## config.mk

```make
export PLATFORM = asap7
export DESIGN_NAME = press_event_decoder_flat
export DESIGN_NICKNAME = d
export VERILOG_FILES = /design/src/rtl/press_event_decoder_if.sv /design/src/rtl/press_event_decoder.sv /design/src/flat_wrapper.sv
export SDC_FILE = /design/constraint.sdc
export NUM_CORES = 1
export LEC_CHECK = 0
export BUFFER_PORTS_ARGS = -buffer_cell BUFx4_ASAP7_75t_R
export CORE_UTILIZATION = 44
export CORNER = TC
export CTS_BUF_LIST = BUFx4_ASAP7_75t_R BUFx8_ASAP7_75t_R
export DETAILED_ROUTE_END_ITERATION = 12
export MAX_ROUTING_LAYER = M5
export PLACE_DENSITY = 0.65
export SLEW_MARGIN = 15
export SYNTH_ARGS = -nofsm -noshare
export SYNTH_HDL_FRONTEND = slang
export SYNTH_SLANG_ARGS = --single-unit
export TNS_END_PERCENT = 5
```

## constraint.sdc

```tcl
# times in ps, capacitances in fF
create_clock -name clk -period 320 [get_ports clk]
set_clock_uncertainty 15 [all_clocks]
set_input_delay 48 -clock clk [delete_from_list [all_inputs] [get_ports clk]]
set_output_delay 48 -clock clk [all_outputs]
set_load 0.5 [all_outputs]
```

## src/rtl/press_event_decoder_if.sv

```systemverilog
// press_event_decoder_if: button pulse inputs, event handshake and overflow flag.
interface press_event_decoder_if;
    logic       pulse_in;
    logic       long_pulse_in;
    logic       evt_valid;
    logic       evt_ready;
    logic [1:0] evt_code;
    logic       overflow;
    logic       clr_overflow;
    modport master (
        output pulse_in, long_pulse_in, evt_ready, clr_overflow,
        input  evt_valid, evt_code, overflow
    );
    modport slave (
        input  pulse_in, long_pulse_in, evt_ready, clr_overflow,
        output evt_valid, evt_code, overflow
    );
endinterface

```

## src/rtl/press_event_decoder.sv

```systemverilog
// press_event_decoder: classifies debounced short/long button pulses into CLICK/DOUBLE/LONG
// events, presented through a one-entry valid/ready holding register with a sticky drop flag.
module press_event_decoder #(
    parameter int WINDOW = 30_000_000
) (
    input logic                  clk,
    input logic                  rst,
    press_event_decoder_if.slave bus
);
    localparam int CW = $clog2(WINDOW + 1);
    localparam logic [CW-1:0] LAST = CW'(WINDOW - 1);
    localparam logic [0:0] IDLE  = 1'b0;
    localparam logic [0:0] WAIT2 = 1'b1;
    localparam logic [1:0] CLICK  = 2'b01;
    localparam logic [1:0] DOUBLE = 2'b10;
    localparam logic [1:0] LONG   = 2'b11;
    logic [0:0]    state, state_nx;
    logic [CW-1:0] cnt, cnt_nx;
    logic          new_evt, load, drop;
    logic [1:0]    new_code;
    // Priority long > pulse > timeout falls out of the code selection order.
    always_comb begin
        new_evt  = bus.long_pulse_in || (state == WAIT2 && (bus.pulse_in || cnt == LAST));
        new_code = bus.long_pulse_in ? LONG : bus.pulse_in ? DOUBLE : CLICK;
        state_nx = ((state == IDLE && bus.pulse_in && !bus.long_pulse_in) ||
                    (state == WAIT2 && !new_evt)) ? WAIT2 : IDLE;
        cnt_nx   = (state == WAIT2 && state_nx == WAIT2) ? cnt + CW'(1) : '0;
        load     = new_evt && (!bus.evt_valid || bus.evt_ready);
        drop     = new_evt && bus.evt_valid && !bus.evt_ready;
    end
    always_ff @(posedge clk) begin
        if (rst) begin
            state         <= IDLE;
            cnt           <= '0;
            bus.evt_valid <= 1'b0;
            bus.evt_code  <= 2'b00;
            bus.overflow  <= 1'b0;
        end else begin
            state <= state_nx;
            cnt   <= cnt_nx;
            if (load) begin
                bus.evt_valid <= 1'b1;
                bus.evt_code  <= new_code;
            end else if (bus.evt_ready) begin
                bus.evt_valid <= 1'b0;
            end
            bus.overflow <= drop || (bus.overflow && !bus.clr_overflow);
        end
    end
endmodule

```

## src/flat_wrapper.sv

```systemverilog
// flat-port wrapper written by rule: the top's interface ports become plain ports
module press_event_decoder_flat 
#(
    parameter int WINDOW = 30_000_000
)
  (clk, rst, bus_pulse_in, bus_long_pulse_in, bus_evt_ready, bus_clr_overflow, bus_evt_valid, bus_evt_code, bus_overflow);
  press_event_decoder_if bus_i ();
  input logic clk;
  input logic rst;
  input wire logic [$bits(bus_i.pulse_in)-1:0] bus_pulse_in;
  input wire logic [$bits(bus_i.long_pulse_in)-1:0] bus_long_pulse_in;
  input wire logic [$bits(bus_i.evt_ready)-1:0] bus_evt_ready;
  input wire logic [$bits(bus_i.clr_overflow)-1:0] bus_clr_overflow;
  output wire logic [$bits(bus_i.evt_valid)-1:0] bus_evt_valid;
  output wire logic [$bits(bus_i.evt_code)-1:0] bus_evt_code;
  output wire logic [$bits(bus_i.overflow)-1:0] bus_overflow;
  assign bus_i.pulse_in = bus_pulse_in;
  assign bus_i.long_pulse_in = bus_long_pulse_in;
  assign bus_i.evt_ready = bus_evt_ready;
  assign bus_i.clr_overflow = bus_clr_overflow;
  assign bus_evt_valid = bus_i.evt_valid;
  assign bus_evt_code = bus_i.evt_code;
  assign bus_overflow = bus_i.overflow;
  press_event_decoder #(.WINDOW(WINDOW)) u_core (.clk(clk), .rst(rst), .bus(bus_i));
endmodule
```

## asap7_excerpts/config.mk

```make
# Some lines of asap7/config.mk
# The design's config.mk overrides what is set with ?=.
export DONT_USE_CELLS          = *x1p*_ASAP7* *xp*_ASAP7*
export DONT_USE_CELLS          += SDF* ICG*
export MIN_ROUTING_LAYER       ?= M2
export MIN_CLK_ROUTING_LAYER   ?= M4
export MAX_ROUTING_LAYER       ?= M7
```

## asap7_excerpts/tech.lef

```lef
# Some lines of asap7/lef/asap7_tech_1x_201209.lef
LAYER M1
  TYPE ROUTING ;
  DIRECTION VERTICAL ;
  PITCH 0.036 ;
  WIDTH 0.018 ;
END M1
LAYER M2
  TYPE ROUTING ;
  DIRECTION HORIZONTAL ;
  WIDTH 0.018 ;
  PITCH 0.045 0.036 ;
END M2
LAYER M3
  TYPE ROUTING ;
  DIRECTION VERTICAL ;
  PITCH 0.036 ;
  WIDTH 0.018 ;
END M3
LAYER M4
  TYPE ROUTING ;
  DIRECTION HORIZONTAL ;
  PITCH 0.048 ;
  WIDTH 0.024 ;
END M4
LAYER M5
  TYPE ROUTING ;
  DIRECTION VERTICAL ;
  PITCH 0.048 ;
  WIDTH 0.024 ;
END M5
LAYER M6
  TYPE ROUTING ;
  DIRECTION HORIZONTAL ;
  PITCH 0.064 ;
  WIDTH 0.032 ;
END M6
LAYER M7
  TYPE ROUTING ;
  DIRECTION VERTICAL ;
  PITCH 0.064 ;
  WIDTH 0.032 ;
  TYPE ROUTING ;
  DIRECTION VERTICAL ;
END M7
# Some lines of asap7/lef/asap7sc7p5t_28_R_1x_220121a.lef
SITE asap7sc7p5t
  CLASS CORE ;
  SIZE 0.054 BY 0.270 ;
END asap7sc7p5t
```

## asap7_excerpts/setRC.tcl

```tcl
# Some lines of asap7/setRC.tcl
# Resistance in kohm and capacitance in fF, per um of wire. Final timing uses extracted values instead.
set_layer_rc -layer M2 -resistance 4.62311E-02 -capacitance 1.84542E-01
set_layer_rc -layer M3 -resistance 3.63251E-02 -capacitance 1.53955E-01
set_layer_rc -layer M4 -resistance 2.03083E-02 -capacitance 1.89434E-01
set_layer_rc -layer M5 -resistance 1.93005E-02 -capacitance 1.71593E-01
set_layer_rc -layer M6 -resistance 1.18619E-02 -capacitance 1.76146E-01
set_layer_rc -layer M7 -resistance 1.25311E-02 -capacitance 1.47030E-01
set_wire_rc -signal -resistance 3.23151E-02 -capacitance 1.73323E-01
set_wire_rc -clock -resistance 5.13971E-02 -capacitance 1.44549E-01
```

## asap7_excerpts/cells.lib

```liberty
/* An excerpt, not the whole library; the values are those that the flow read. Cells: for some kinds
   of gate, the type with the most total area after synthesis of the first run. Some cells of the
   worst setup path after layout of the first run are included. Some of that path's arcs have their
   delay table, with only the index points near the path's slews and loads. Where several tables fit
   an arc's edges, the slowest sets its delay; tables that set no delay on this path are left out.
   Further tables are examples, with their first few index points only. All files have the units and
   conditions of the first. Other cells, attributes and tables are omitted. */
/* asap7/lib/NLDM/asap7sc7p5t_SEQ_RVT_TT_nldm_220123.lib */
library (asap7sc7p5t_SEQ_RVT_TT_nldm_220123) {
  delay_model : table_lookup;
  capacitive_load_unit (1,ff);
  leakage_power_unit : "1pW";
  time_unit : "1ps";
  voltage_unit : "1V";
  nom_temperature : 25;
  nom_voltage : 0.7;
  operating_conditions (PVT_0P7V_25C) {
    process : 1;
    temperature : 25;
    voltage : 0.7;
  }
  lu_table_template (delay_template_7x7) {
    variable_1 : input_net_transition;
    variable_2 : total_output_net_capacitance;
  }
  power_lut_template (passive_power_template_7x1) {
    variable_1 : input_transition_time;
  }
  cell (DFFHQNx1_ASAP7_75t_R) {
    area : 0.2916;
    leakage_power () {
      value : 229.737;
    }
    pin (QN) {
      direction : output;
      function : "IQN";
      max_capacitance : 46.08;
      timing () {
        related_pin : "CLK";
        timing_sense : non_unate;
        timing_type : rising_edge;
        cell_fall (delay_template_7x7) {
          index_1 ("10, 20");
          index_2 ("0.72, 1.44, 2.88");
          values ( \
            "47.1353, 52.3665, 60.6831", \
            "50.4067, 55.6394, 63.9543" \
          );
        }
      }
    }
    pin (CLK) {
      direction : input;
      capacitance : 0.474736;
      internal_power () {
        when : "(!D * !QN)";
        fall_power (passive_power_template_7x1) {
          index_1 ("5, 10");
          values ( \
            "0.573837, 0.570405" \
          );
        }
      }
    }
    pin (D) {
      direction : input;
      capacitance : 0.558822;
    }
    ff (IQN,IQNN) {
      clocked_on : "CLK";
      next_state : "!D";
    }
  }
}
/* asap7/lib/NLDM/asap7sc7p5t_SIMPLE_RVT_TT_nldm_211120.lib.gz */
library (asap7sc7p5t_SIMPLE_RVT_TT_nldm_211120) {
  lu_table_template (delay_template_7x7_x1) {
    variable_1 : input_net_transition;
    variable_2 : total_output_net_capacitance;
  }
  cell (AND2x4_ASAP7_75t_R) {
    area : 0.1458;
    pin (Y) {
      direction : output;
      function : "(A * B)";
      max_capacitance : 184.32;
      timing () {
        related_pin : "B";
        timing_sense : positive_unate;
        timing_type : combinational;
        cell_rise (delay_template_7x7_x1) {
          index_1 ("10, 20, 40");
          index_2 ("2.88, 5.76, 11.52");
          values ( \
            "20.1789, 23.7591, 30.0405", \
            "23.3771, 26.9482, 33.2286", \
            "28.2726, 31.9331, 38.3142" \
          );
        }
      }
    }
    pin (A) {
      direction : input;
      capacitance : 1.02282;
    }
    pin (B) {
      direction : input;
      capacitance : 0.986417;
    }
  }
  cell (AND3x1_ASAP7_75t_R) {
    area : 0.08748;
    leakage_power () {
      value : 100.76;
    }
    pin (Y) {
      direction : output;
      function : "(A * B * C)";
      max_capacitance : 46.08;
    }
    pin (A) {
      direction : input;
      capacitance : 0.589755;
    }
    pin (B) {
      direction : input;
      capacitance : 0.553015;
    }
    pin (C) {
      direction : input;
      capacitance : 0.55229;
    }
  }
  cell (OR4x1_ASAP7_75t_R) {
    area : 0.10206;
    leakage_power () {
      value : 88.8269;
    }
    pin (Y) {
      direction : output;
      function : "(A) + (B) + (C) + (D)";
      max_capacitance : 46.08;
      timing () {
        related_pin : "C";
        timing_sense : positive_unate;
        timing_type : combinational;
        cell_fall (delay_template_7x7_x1) {
          index_1 ("40, 80");
          index_2 ("1.44, 2.88");
          values ( \
            "46.9748, 53.553", \
            "53.1594, 59.9944" \
          );
        }
      }
    }
    pin (A) {
      direction : input;
      capacitance : 0.596175;
    }
    pin (B) {
      direction : input;
      capacitance : 0.551855;
    }
    pin (C) {
      direction : input;
      capacitance : 0.547777;
    }
    pin (D) {
      direction : input;
      capacitance : 0.567232;
    }
  }
  cell (OR5x1_ASAP7_75t_R) {
    area : 0.11664;
    pin (Y) {
      direction : output;
      function : "(A) + (B) + (C) + (D) + (E)";
      max_capacitance : 46.08;
      timing () {
        related_pin : "D";
        timing_sense : positive_unate;
        timing_type : combinational;
        cell_fall (delay_template_7x7_x1) {
          index_1 ("20, 40, 80");
          index_2 ("0.72, 1.44");
          values ( \
            "47.8468, 52.3726", \
            "51.3961, 55.9351", \
            "56.8545, 61.5112" \
          );
        }
      }
    }
    pin (A) {
      direction : input;
      capacitance : 0.516661;
    }
    pin (B) {
      direction : input;
      capacitance : 0.469667;
    }
    pin (C) {
      direction : input;
      capacitance : 0.468006;
    }
    pin (D) {
      direction : input;
      capacitance : 0.468636;
    }
    pin (E) {
      direction : input;
      capacitance : 0.505944;
    }
  }
  cell (XOR2x2_ASAP7_75t_R) {
    area : 0.16038;
    pin (Y) {
      direction : output;
      function : "(A * !B) + (!A * B)";
      max_capacitance : 92.16;
      timing () {
        related_pin : "B";
        timing_sense : negative_unate;
        timing_type : combinational;
        when : "A";
        cell_rise (delay_template_7x7_x1) {
          index_1 ("10, 20, 40");
          index_2 ("1.44, 2.88");
          values ( \
            "34.2749, 38.0655", \
            "37.7394, 41.5295", \
            "43.6157, 47.4716" \
          );
        }
      }
    }
    pin (A) {
      direction : input;
      capacitance : 0.920837;
    }
    pin (B) {
      direction : input;
      capacitance : 0.972031;
    }
  }
}
```

== Yosys cells after proc, flatten, opt, wreduce, memory -nomap -nowiden ==
Cells that the tools add are included.

* Memories: 0
* Latch bits: 0
* Flip-flop bits (word level): 30
* Bits in read-only memories: 0
* Word-level logic and storage cells: 35
* RAM bits: 0

* Reductions and logical operators: 21
* Shifts and indexed selects: 0
* Equality and inequality tests: 1
* $add $sub $neg: 1
* Mux-type cells: 5
* $mul: 0
* Bitwise operators: 2
* Div/mod/pow operators: 0
* $lt $le $gt $ge: 0

{| class="wikitable"
|+ Operators with widths
! kind !! count
|-
| 25-bit by 1-bit adder with 25-bit output, second input constant || 1
|-
| 25-bit == test, second input constant || 1
|-
| 1-bit logical AND || 9
|-
| 1-bit logical NOT || 5
|-
| 1-bit logical OR || 5
|-
| 2-bit 2-to-1 mux || 2
|-
| 1-bit 2-to-1 mux || 3
|-
| 1-bit NOT || 2
|-
| 2-bit nonzero test || 1
|-
| 2-bit OR reduction || 1
|}

== Longest topological paths before layout ==
Gate-level depths: netlist of the first run.

* Depth in word-level cells: 11
* Depth in mapped cells: 7
* Depth with buffers taken out: 5

== Worst setup path after synthesis of the first run ==
OpenSTA, ideal clock, no wires.

* Kind: reg2reg
* Start point: register u_core.cnt[0]
* End point: register u_core.cnt[14]
* Setup slack: -5.4 ps
* Buffers on the path: 2
* Required time: 290.5 ps
* Arrival time: 295.8 ps
* Setup time: 14.5 ps
* Stages on the path, launching flop included: 8
* Path through: DFFHQNx1 > OR5x1 > BUFx3 > OR4x1 > BUFx6f > OR4x1 > XOR2x2 > AND2x4

* Cells in the longest elaborated chain, start to end: 11
* Elaborated cells on any way between the ends: 12

{| class="wikitable"
|+ RTL lines
! item !! line !! source
|-
| start, declared || press_event_decoder.sv:18 || <nowiki>logic [CW-1:0] cnt, cnt_nx;</nowiki>
|-
| start signal, assigned || press_event_decoder.sv:40 || <nowiki>cnt <= cnt_nx;</nowiki>
|-
| 25-bit == test || press_event_decoder.sv:23 || <nowiki>new_evt = bus.long_pulse_in || (state == WAIT2 && (bus.pulse_in || cnt == LAST));</nowiki>
|-
| 1-bit logical OR || press_event_decoder.sv:23 ||
|-
| 1-bit logical AND || press_event_decoder.sv:23 ||
|-
| 1-bit logical OR || press_event_decoder.sv:23 ||
|-
| 1-bit logical NOT || press_event_decoder.sv:26 || <nowiki>(state == WAIT2 && !new_evt)) ? WAIT2 : IDLE;</nowiki>
|-
| 1-bit logical AND || press_event_decoder.sv:26 ||
|-
| 1-bit logical OR || press_event_decoder.sv:25 || <nowiki>state_nx = ((state == IDLE && bus.pulse_in && !bus.long_pulse_in) ||</nowiki>
|-
| 1-bit 2-to-1 mux || press_event_decoder.sv:26 ||
|-
| 1-bit logical AND || press_event_decoder.sv:27 || <nowiki>cnt_nx = (state == WAIT2 && state_nx == WAIT2) ? cnt + CW'(1) : '0;</nowiki>
|-
| 1-bit NOT (no source line) || - ||
|-
| 2-bit OR reduction (no source line) || - ||
|}

Several ways; a longest one is shown, not always the timed one.
A chain may end at the register's enable or synchronous reset.

== Worst setup path in the final report of the first run ==
* Start point: register u_core.cnt[3]
* End point: register u_core.cnt[14]

The elaborated chain is that of the path after synthesis.

== Use of the excerpt's cells after synthesis of the first run ==
{| class="wikitable"
|+ Cells by type
! library cell !! count !! area of all instances (sq um)
|-
| DFFHQNx1 || 30 || 8.748
|-
| AND3x1 || 14 || 1.225
|-
| OR4x1 || 10 || 1.021
|-
| XOR2x2 || 6 || 0.962
|-
| AND2x4 || 2 || 0.292
|-
| OR5x1 || 2 || 0.233
|-
| types not in the excerpt (18) || 81 || 7.596
|-
| total || 145 || 20.077
|}

== Worst setup path after layout of the first run, arc by arc ==
Loads are pin plus wire capacitance. Wire resistance can move a delay away from a plain table lookup.

* Kind: reg2reg
* Launch clock arrival: 53.5 ps

{| class="wikitable"
|+ Arc by arc
! library cell !! arc !! transitions !! wire delay to the input (ps) !! input slew (ps) !! fanout !! load capacitance (fF) !! arc delay (ps) !! output arrival (ps)
|-
| DFFHQNx1 || CLK->QN || rise->fall || 0.0 || 19.7 || 3 || 2.03 || 58.9 || 112.4
|-
| OR5x1 || D->Y || fall->fall || 0.1 || 29.7 || 2 || 1.34 || 53.4 || 165.9
|-
| OR4x2 || C->Y || fall->fall || 0.1 || 20.8 || 10 || 7.91 || 63.7 || 229.6
|-
| OR4x1 || C->Y || fall->fall || 1.7 || 43.0 || 3 || 2.77 || 53.4 || 284.8
|-
| XOR2x2 || B->Y || fall->rise || 0.3 || 29.0 || 1 || 1.10 || 39.4 || 324.5
|-
| AND2x4 || B->Y || rise->rise || 0.1 || 11.5 || 1 || 0.77 || 18.0 || 342.6
|}

* Arrival time: 342.7 ps
* Required time: 348.8 ps
* Setup slack: 6.1 ps

==> results of run 1 <==
[worst register-to-register path: stages (launching register included)]
cell	delay, ps
DFFHQNx1	59
OR5x1	53
OR4x2	64
OR4x1	55
XOR2x2	40
AND2x4	18
[stage by stage]
| stage | hold WS, ps | area (um2) |
|---|---|---|
| 2_1_floorplan | 29.9 | 20.1 |
| 3_3_place_gp | 49.6 | 22.9 |
| 3_5_place_dp | 51.3 | 22.9 |
| 4_1_cts | 13.0 | 23.7 |
| 5_1_grt | 13.2 | 23.7 |
| 6_report | 14.4 | 23.7 |
[metal layers]
layer  global-route usage  up-vias  wire, um
M1                      -      545         -
M2                  0.108      693       130
M3                 0.0991       35       141
M4                 0.0220       15        15
M5                 0.0247        0        10
M6                      -        0         0
M7                      -        -         0
[registers in the layout, indices dropped and copies added (netlist names)]
| name | flops |
|---|---|
| u_core.bus.evt_code | 2 |
| u_core.bus.evt_valid | 1 |
| u_core.state | 1 |
| u_core.bus.overflow | 1 |
| u_core.cnt | 25 |
[synth_stat cells]
master | number | share of area
NAND2x1 | 8 | 0.035
OR4x1 | 10 | 0.051
AND3x1 | 14 | 0.061
NOR3x1 | 4 | 0.032
OR5x1 | 2 | 0.012
BUFx3 | 3 | 0.013
AND3x2 | 2 | 0.010
DFFHQNx1 | 30 | 0.44
XOR2x2 | 6 | 0.048
BUFx6f | 1 | 0.0073
AND4x1 | 2 | 0.010
AO21x1 | 3 | 0.013
OAI21x1 | 8 | 0.046
AND4x2 | 1 | 0.0058
OA21x2 | 4 | 0.020
AND2x2 | 9 | 0.039
OA211x2 | 2 | 0.012
AND2x4 | 2 | 0.015
INVx1 | 12 | 0.026
XNOR2x2 | 3 | 0.024
OR2x2 | 9 | 0.039
AND5x1 | 1 | 0.0058
NOR2x1 | 2 | 0.0087
OR3x1 | 7 | 0.031
[what timing repair did]
item | in CTS | in global routing
resized for setup | 0 | 1
hold buffers | 1 | 0
setup endpoints to repair | 0 | 2
setup buffers | 0 | 0
hold endpoints to repair | 1 | 0
[report_power, final]
part           switching, W  internal (W)  total (W)
Sequential      0.000000718      0.000112   0.000113
Combinational    0.00000412    0.00000648  0.0000106
Clock             0.0000396     0.0000310  0.0000706
Total             0.0000444      0.000149   0.000194
[area by class of cell]
cell class	instances	share of cell area
clock buffer	5	0.0215
clock inverter	3	0.00800
inverter	12	0.0221
multi-input combinational	99	0.439
sequential	30	0.369
tap	48	0.0590
timing repair buffer	20	0.0812
[worst min-delay path by stage]
| stage | cells after the start | end | startpoint | slack (ps) |
|---|---|---|---|---|
| finish | 3 | u_core.state | bus_long_pulse_in | 14 |
| global route | 3 | u_core.state | bus_long_pulse_in | 13 |
| CTS | 3 | u_core.state | bus_long_pulse_in | 13 |
| detailed placement | 2 | u_core.cnt[4] | u_core.cnt[4] | 51 |
| global placement | 2 | u_core.cnt[4] | u_core.cnt[4] | 50 |
| floorplan | 1 | u_core.state | bus_long_pulse_in | 30 |
[logic make-up after synthesis]
family                    after synthesis  synth area share
and+or+nand+nor                        73             0.354
xor gates and xnor gates                9            0.0719
AOI/OAI and AO/OA                      17            0.0915
buffers and inverters                  16            0.0465
DFF                                    30             0.436
==> results.md, run 1 <==
- Register area: 8.75 um2
- HP Class: in2reg
- Non-Filler Instances: 217
- Worst r2r path cells: 5
- Worst Slack Setup Final: approximately 6.1 ps
- Wire per inst: 1.36 um
- Max incr delay on CP: 64 ps
- Routed vias: 1288
- Critical path class: reg2reg
- Tot Pwr: 0.000194 W
- Finished Core Util: 0.546
- Static Leakage: 22.3 nW
- Largest delay share family, worst path: simple AND/OR/NAND/NOR gates
- # fillers: 220
- DIE AREA: between 70 and 80 um2
- Gate Count Post-Synth: 145
- CTS tree: done
- Critical path depth: 5
- CP required: between 300 and 400 ps
- Die H: 8.75 um
- Final number of setup-violating endpoints: 0
- Area of the multi-input gates: 10.4 um2
- FF-to-FF End: u_core.cnt[14]
- Diodes inserted: 0
- Critical Path Sink: u_core.cnt[14]
- Maxcap violations: 0
- Post-Route Setup TNS: 0 ps
- Routed Antenna Nets: 0
- Setup WS pre-CTS: roughly 1.4 ps
- CTS H-tree depth: 2
- Commonest non-fill, non-tap cell in the layout: DFFHQNx1
- Reg-to-Reg Start: u_core.cnt[3]
- CP max stage cell: OR4x2
- Placement row count: 24
- Initial DRC count: 21
- Die X: just under 9 um
- Post-Syn Area: 20.1 um2
- CTS Root Cell: BUFx4
- Final WL: 296 um
- Drt first pass iters: 2
- Buf+Inv Stages, Crit Path: 0
- CTS clk-pin slew, worst paths: 20 ps
- Fin. max-slew vios: 0
- Clock sinks: 30
- CTS buffer count: 5
- Most frequent cells in the layout: DFFHQNx1, AND3x1, BUFx4
- Starting Density: 0.463
- I/O Buffers: 9
- Post-synthesis cell type count: 24
- Core footprint: 43.4 um2
- GRT Util Overall: 0.0675
- Minimum clock period: 314 ps
- Final hold violations: 0
- I/O pin cnt: 10
- Post-Syn Nets: 151
- CP Cell Sequence: OR5x1 -> OR4x2 -> OR4x1 -> XOR2x2 -> AND2x4
- Area Growth Syn to Fin: 18.1%
- Avg Vias per Cell: between 5 and 6
- Worst reg2reg setup slack: 6 ps
- DP Wirelength: 220 um
- Mapped Avg Cell Area: 0.138 um2
- Post-Place Cells: 208
- Maximum vdd ir drop: 1.50 mV
- Worst-path maximum fanout: 10
- Vias in the first global route: between 1000 and 1500
- Max frequency: 3190 MHz
- Pin count of the biggest net entering global routing: 26
- Final critical-path share of the clock period: 0.981
- Post-route DRC: 0
- RSZ-0062 raised after global routing: no
- PD cells: 8170 nW/um2
- GP Congestion: around 0.54
- Global route total overflow: 0
- Yosys warns: 1
- Outcome: complete, no violations
- Sequential area share after synthesis: 0.436
- Share of cells above drive strength 1: 0.396
- Startpoint types: register
- Slew at the pin closest to its max-slew limit: 52.5 ps
- Nets: 174
- Later-pin clock latency in the skew report: approximately 54 ps
- Crit path capture type: register
- Critical Path AT: between 300 and 400 ps
- Global-route wire length before repair: 507 um
- Clock tree buffer depth: 2
- Slew headroom: 0.836
- Seq cells post-synth: 30
- Crit path from: u_core.cnt[3]
Note: power is estimated with default switching activity, not from simulation.
==> run 2, diff against run 1 <==
CORE_UTILIZATION = 55   (was 44)
PLACE_DENSITY = 0.78   (was 0.65)
==> results.md, run 2 (same netlist as run 1, synthesis figures left out) <==
- Outcome: complete, no violations
- Setup WS pre-CTS: between 10 and 15 ps
- Clock sinks: 30
- Routed vias: 1311
- Final number of setup-violating endpoints: 0
- Final critical-path share of the clock period: 0.970
- Post-Place Cells: 206
- Clock tree buffer depth: 2
- CTS clk-pin slew, worst paths: 19 ps
- P_sw: 0.0000407 W
- CP required: 346 ps
- CTS H-tree depth: 2
- Power share of the clock group: 0.396
- Slew headroom: 0.822
- CTS Root Cell: BUFx4
- GRT Util Overall: 0.0768
- I/O Buffers: 9
- Max frequency: between 3000 and 4000 MHz
- Worst-path maximum fanout: 8
- Commonest non-fill, non-tap cell in the layout: DFFHQNx1
- Area Growth Syn to Fin: 18.7%
- Gate power share: 0.051
- CTS tree: done
- Initial DRC count: 20
- Critical path class: reg2reg
- Pin count of the biggest net entering global routing: 26
- Hold Slack: 0.396 ps
- DP Wirelength: 213 um
- Top flop regs: u_core.cnt (25), u_core.bus.evt_code (2)
- Avg Vias per Cell: 6.13
- DIE AREA: roughly 65 um2
- Nets: 175
- CTS buffer count: 5
- Startpoint types: register
- Core footprint: 35.6 um2
- Maximum vdd ir drop: between 2 and 3 mV
- Final WL: approximately 280 um
- Vias in the first global route: 1274
- GP Congestion: 0.546
- Global-route wire length before repair: 497 um
- # fillers: 190
- Gates resized, CTS repair: 0
- Die H: around 8.0 um
- Seq pwr share: 0.553
- Most flop-heavy register: u_core.cnt
- Share of cells above drive strength 1: 0.394
- Worst Slack Setup Final: 9.71 ps
- Post-route DRC: 0
- Minimum clock period: between 300 and 400 ps
- Switching portion of total power: 0.200
- Wire per inst: around 1.3 um
- CTS Hold Bufs: 0
- Static Leakage: 22.9 nW
- Post-route cell area: roughly 24 um2
- Starting Density: 0.564
- Maxcap violations: 0
- Routed Antenna Nets: 0
- Slew at the pin closest to its max-slew limit: approximately 57 ps
- Max FFs per register: 25
- Die X: slightly above 8 um
- Crit path capture type: register
- RSZ-0062 raised after global routing: no
- PD cells: around 8600 nW/um2
- # Post-CTS Setup Buffers: 0
- Critical Path AT: 337 ps
- I/O pin cnt: 10
- Internal: 0.000163 W
- Diodes inserted: 0
- HP Class: in2reg
- Global route total overflow: 0
- Final hold violations: 0
- Later-pin clock latency in the skew report: 54 ps
- Placed cell areas: 23.0 um2
- Most frequent cells in the layout: DFFHQNx1, BUFx4, AND3x1
- Finished Core Util: 0.669
- Placement row count: 22
- Fin. max-slew vios: 0
- Drt first pass iters: 2
- Non-Filler Instances: 214
[run 2: changes by cell type in the layout (fill, tap and decap cells not counted), sizes merged]
cell  delta
INV      -2
BUF      +3
[run 2: cell type report]
| type | instances | area [um2] | area share |
|---|---|---|---|
| clock buffers | 7 | 0.787 | 0.0330 |
| clock inverters | 1 | 0.0583 | 0.00245 |
| inverters | 12 | 0.525 | 0.0220 |
| multi-input cells | 99 | 10.4 | 0.436 |
| flip-flops and latches | 30 | 8.75 | 0.367 |
| well taps | 44 | 1.28 | 0.0539 |
| repair buffers | 21 | 2.03 | 0.0851 |
[run 2: power by group through the flow]
stage / Sequential [W] / Clock [W] / Combinational, W
5_1_grt: 0.000113 / 0.0000847 / 0.0000110
3_5_place_dp: 0.000117 / 0 / 0.0000105
2_1_floorplan: 0.000117 / 0 / 0.00000597
6_report: 0.000113 / 0.0000807 / 0.0000104
3_3_place_gp: 0.000117 / 0 / 0.0000104
4_1_cts: 0.000113 / 0.0000817 / 0.0000105
[run 2: per-stage QoR]
stage / TNS (ps) / total power (W)
CTS: 0 / 0.000205
floorplan: -9.47 / 0.000123
detailed placement: 0 / 0.000127
finish: 0 / 0.000204
global route: 0 / 0.000208
global placement: 0 / 0.000127
[run 2: final timing paths]
| path | from | to | slack (ps) | cells after the start |
|---|---|---|---|---|
| worst min register to register | u_core.cnt[4] | u_core.cnt[4] | 51 | 2 |
| worst max register to register | u_core.cnt[4] | u_core.cnt[14] | 10 | 5 |
| worst max-delay path | u_core.cnt[4] | u_core.cnt[14] | 10 | 5 |
| worst min-delay path | bus_long_pulse_in | u_core.state | 0.4 | 2 |
[run 2: worst max-delay path: stages (launching register included)]
cell,delay [ps]
DFFHQNx1,56
OR5x1,53
OR4x1,61
OR4x1,55
XOR2x2,40
AND2x4,18
[run 2: layer usage]
layer,GRT usage,vias to the layer above,wire length [um]
M1,-,547,-
M2,0.127,709,118
M3,0.117,45,139
M5,0.0231,0,7
M7,-,-,0
M6,-,0,0
M4,0.0201,10,13
==> run 3, diff against run 2 <==
CORE_MARGIN = 2   (was default)
==> results.md, run 3 (same netlist as run 1, synthesis figures left out) <==
- Outcome: complete, no violations
- Initial DRC count: 25
- Share of cells above drive strength 1: 0.383
- Later-pin clock latency in the skew report: 53 ps
- Diodes inserted: 0
- Clock sinks: 30
- Global-route wire length before repair: around 520 um
- Commonest non-fill, non-tap cell in the layout: DFFHQNx1
- Nets: 174
- DIE AREA: 101 um2
- Placement row count: 21
- CTS tree: done
- Final hold violations: 0
- Post-route DRC: 0
- Finished Core Util: 0.698
- Maximum vdd ir drop: 2.02 mV
- Most frequent cells in the layout: DFFHQNx1, AND3x1, BUFx4
- Worst-path maximum fanout: 8
- Pin count of the biggest net entering global routing: 26
- Maxcap violations: 0
- Minimum clock period: 312 ps
- Critical Path AT: 339 ps
- Most flop-heavy register: u_core.cnt
- Max FFs per register: 25
- I/O Buffers: 9
- Top flop regs: u_core.cnt (25), u_core.bus.evt_code (2)
- CTS H-tree depth: 2
- CTS Root Cell: BUFx4
- Die H: 10.0 um
- GRT Util Overall: 0.0531
- Slew headroom: 0.833
- Post-Place Cells: 203
- Die X: 10.0 um
- Global route total overflow: 0
- CTS clk-pin slew, worst paths: 18 ps
- # fillers: 177
- Clock tree buffer depth: 2
- Core footprint: 33.7 um2
- Avg Vias per Cell: 6.22
- Critical path class: reg2reg
- I/O pin cnt: 10
- M2 GRT Util: 0.0800
- # Post-CTS Setup Buffers: 0
- Tot Pwr: 0.000196 W
- Gates resized, CTS repair: 0
- Max frequency: around 3200 MHz
- M4 Use GR: 0.0206
- GP Congestion: ~0.54
- Crit path capture type: register
- CTS buffer count: 5
- Routed Antenna Nets: 0
- Vias in the first global route: 1284
- Wire per inst: 1.49 um
- Starting Density: 0.596
- Slew at the pin closest to its max-slew limit: 53.3 ps
- GR Layer Usage M3: 0.0817
- CP required: 347 ps
- CTS Hold Bufs: 0
- Fin. max-slew vios: 0
- PD cells: around 8300 nW/um2
- DP Wirelength: ~240 um
- Area of the multi-input gates: 10.4 um2
- GR peak layer: M3
- Hold Slack: about 3.2 ps
- Static Leakage: 22.5 nW
- Register area: a little under 9 um2
- Final critical-path share of the clock period: 0.976
- HP Class: in2reg
- Final WL: about 310 um
- Drt first pass iters: 3
- Final number of setup-violating endpoints: 0
- Non-Filler Instances: 209
- Routed vias: ~1300
- Startpoint types: register
- RSZ-0062 raised after global routing: no
- Area Growth Syn to Fin: 17.1%
- Worst reg2reg setup slack: 8 ps
==> run 3: changes by cell type in the layout (fill, tap and decap cells not counted), sizes merged <==
cell / change
BUF: -2
INV: -1
==> run 3: worst max-delay path, stage by stage (launching register included) <==
cell and delay (ps):
DFFHQNx1 60, OR5x1 54, OR4x1 59, OR4x1 55
XOR2x2 40, AND2x4 18
==> run 3: metrics by stage <==
stage	setup TNS, ps	area (um2)	worst slack [ps]
2_1_floorplan	-9.47	20.1	-4.74
3_3_place_gp	0	22.8	14.1
3_5_place_dp	0	22.8	8.52
4_1_cts	0	23.5	6.15
5_1_grt	0	23.5	2.17
6_report	0	23.5	7.64
==> run 3: final timing paths <==
| check | startpoint | end | cells past startpoint |
|---|---|---|---|
| setup / recovery | u_core.cnt[3] | u_core.cnt[18] | 5 |
| hold / removal | bus_long_pulse_in | u_core.state | 2 |
| setup reg to reg | u_core.cnt[3] | u_core.cnt[18] | 5 |
| hold reg to reg | u_core.cnt[4] | u_core.cnt[4] | 2 |
==> run 3: area by class of cell <==
class / count / area share
inverter: 12 / 0.0223
sequential: 30 / 0.372
multi-input combinational: 99 / 0.442
timing repair buffer: 20 / 0.0825
clock buffer: 6 / 0.0291
tap: 42 / 0.0521
==> run 3: report_power, final <==
group          switching, W  internal, W  leakage, nW   total, W
Sequential      0.000000723     0.000112         6.59   0.000113
Combinational    0.00000421   0.00000632         15.1  0.0000105
Clock             0.0000339    0.0000386        0.836  0.0000725
==> run 3: layer usage <==
| layer | vias to the layer above | wire, um |
|---|---|---|
| M1 | 543 | - |
| M2 | 691 | 119 |
| M3 | 50 | 161 |
| M4 | 17 | 18 |
| M5 | 0 | 12 |
| M6 | 0 | 0 |
| M7 | - | 0 |
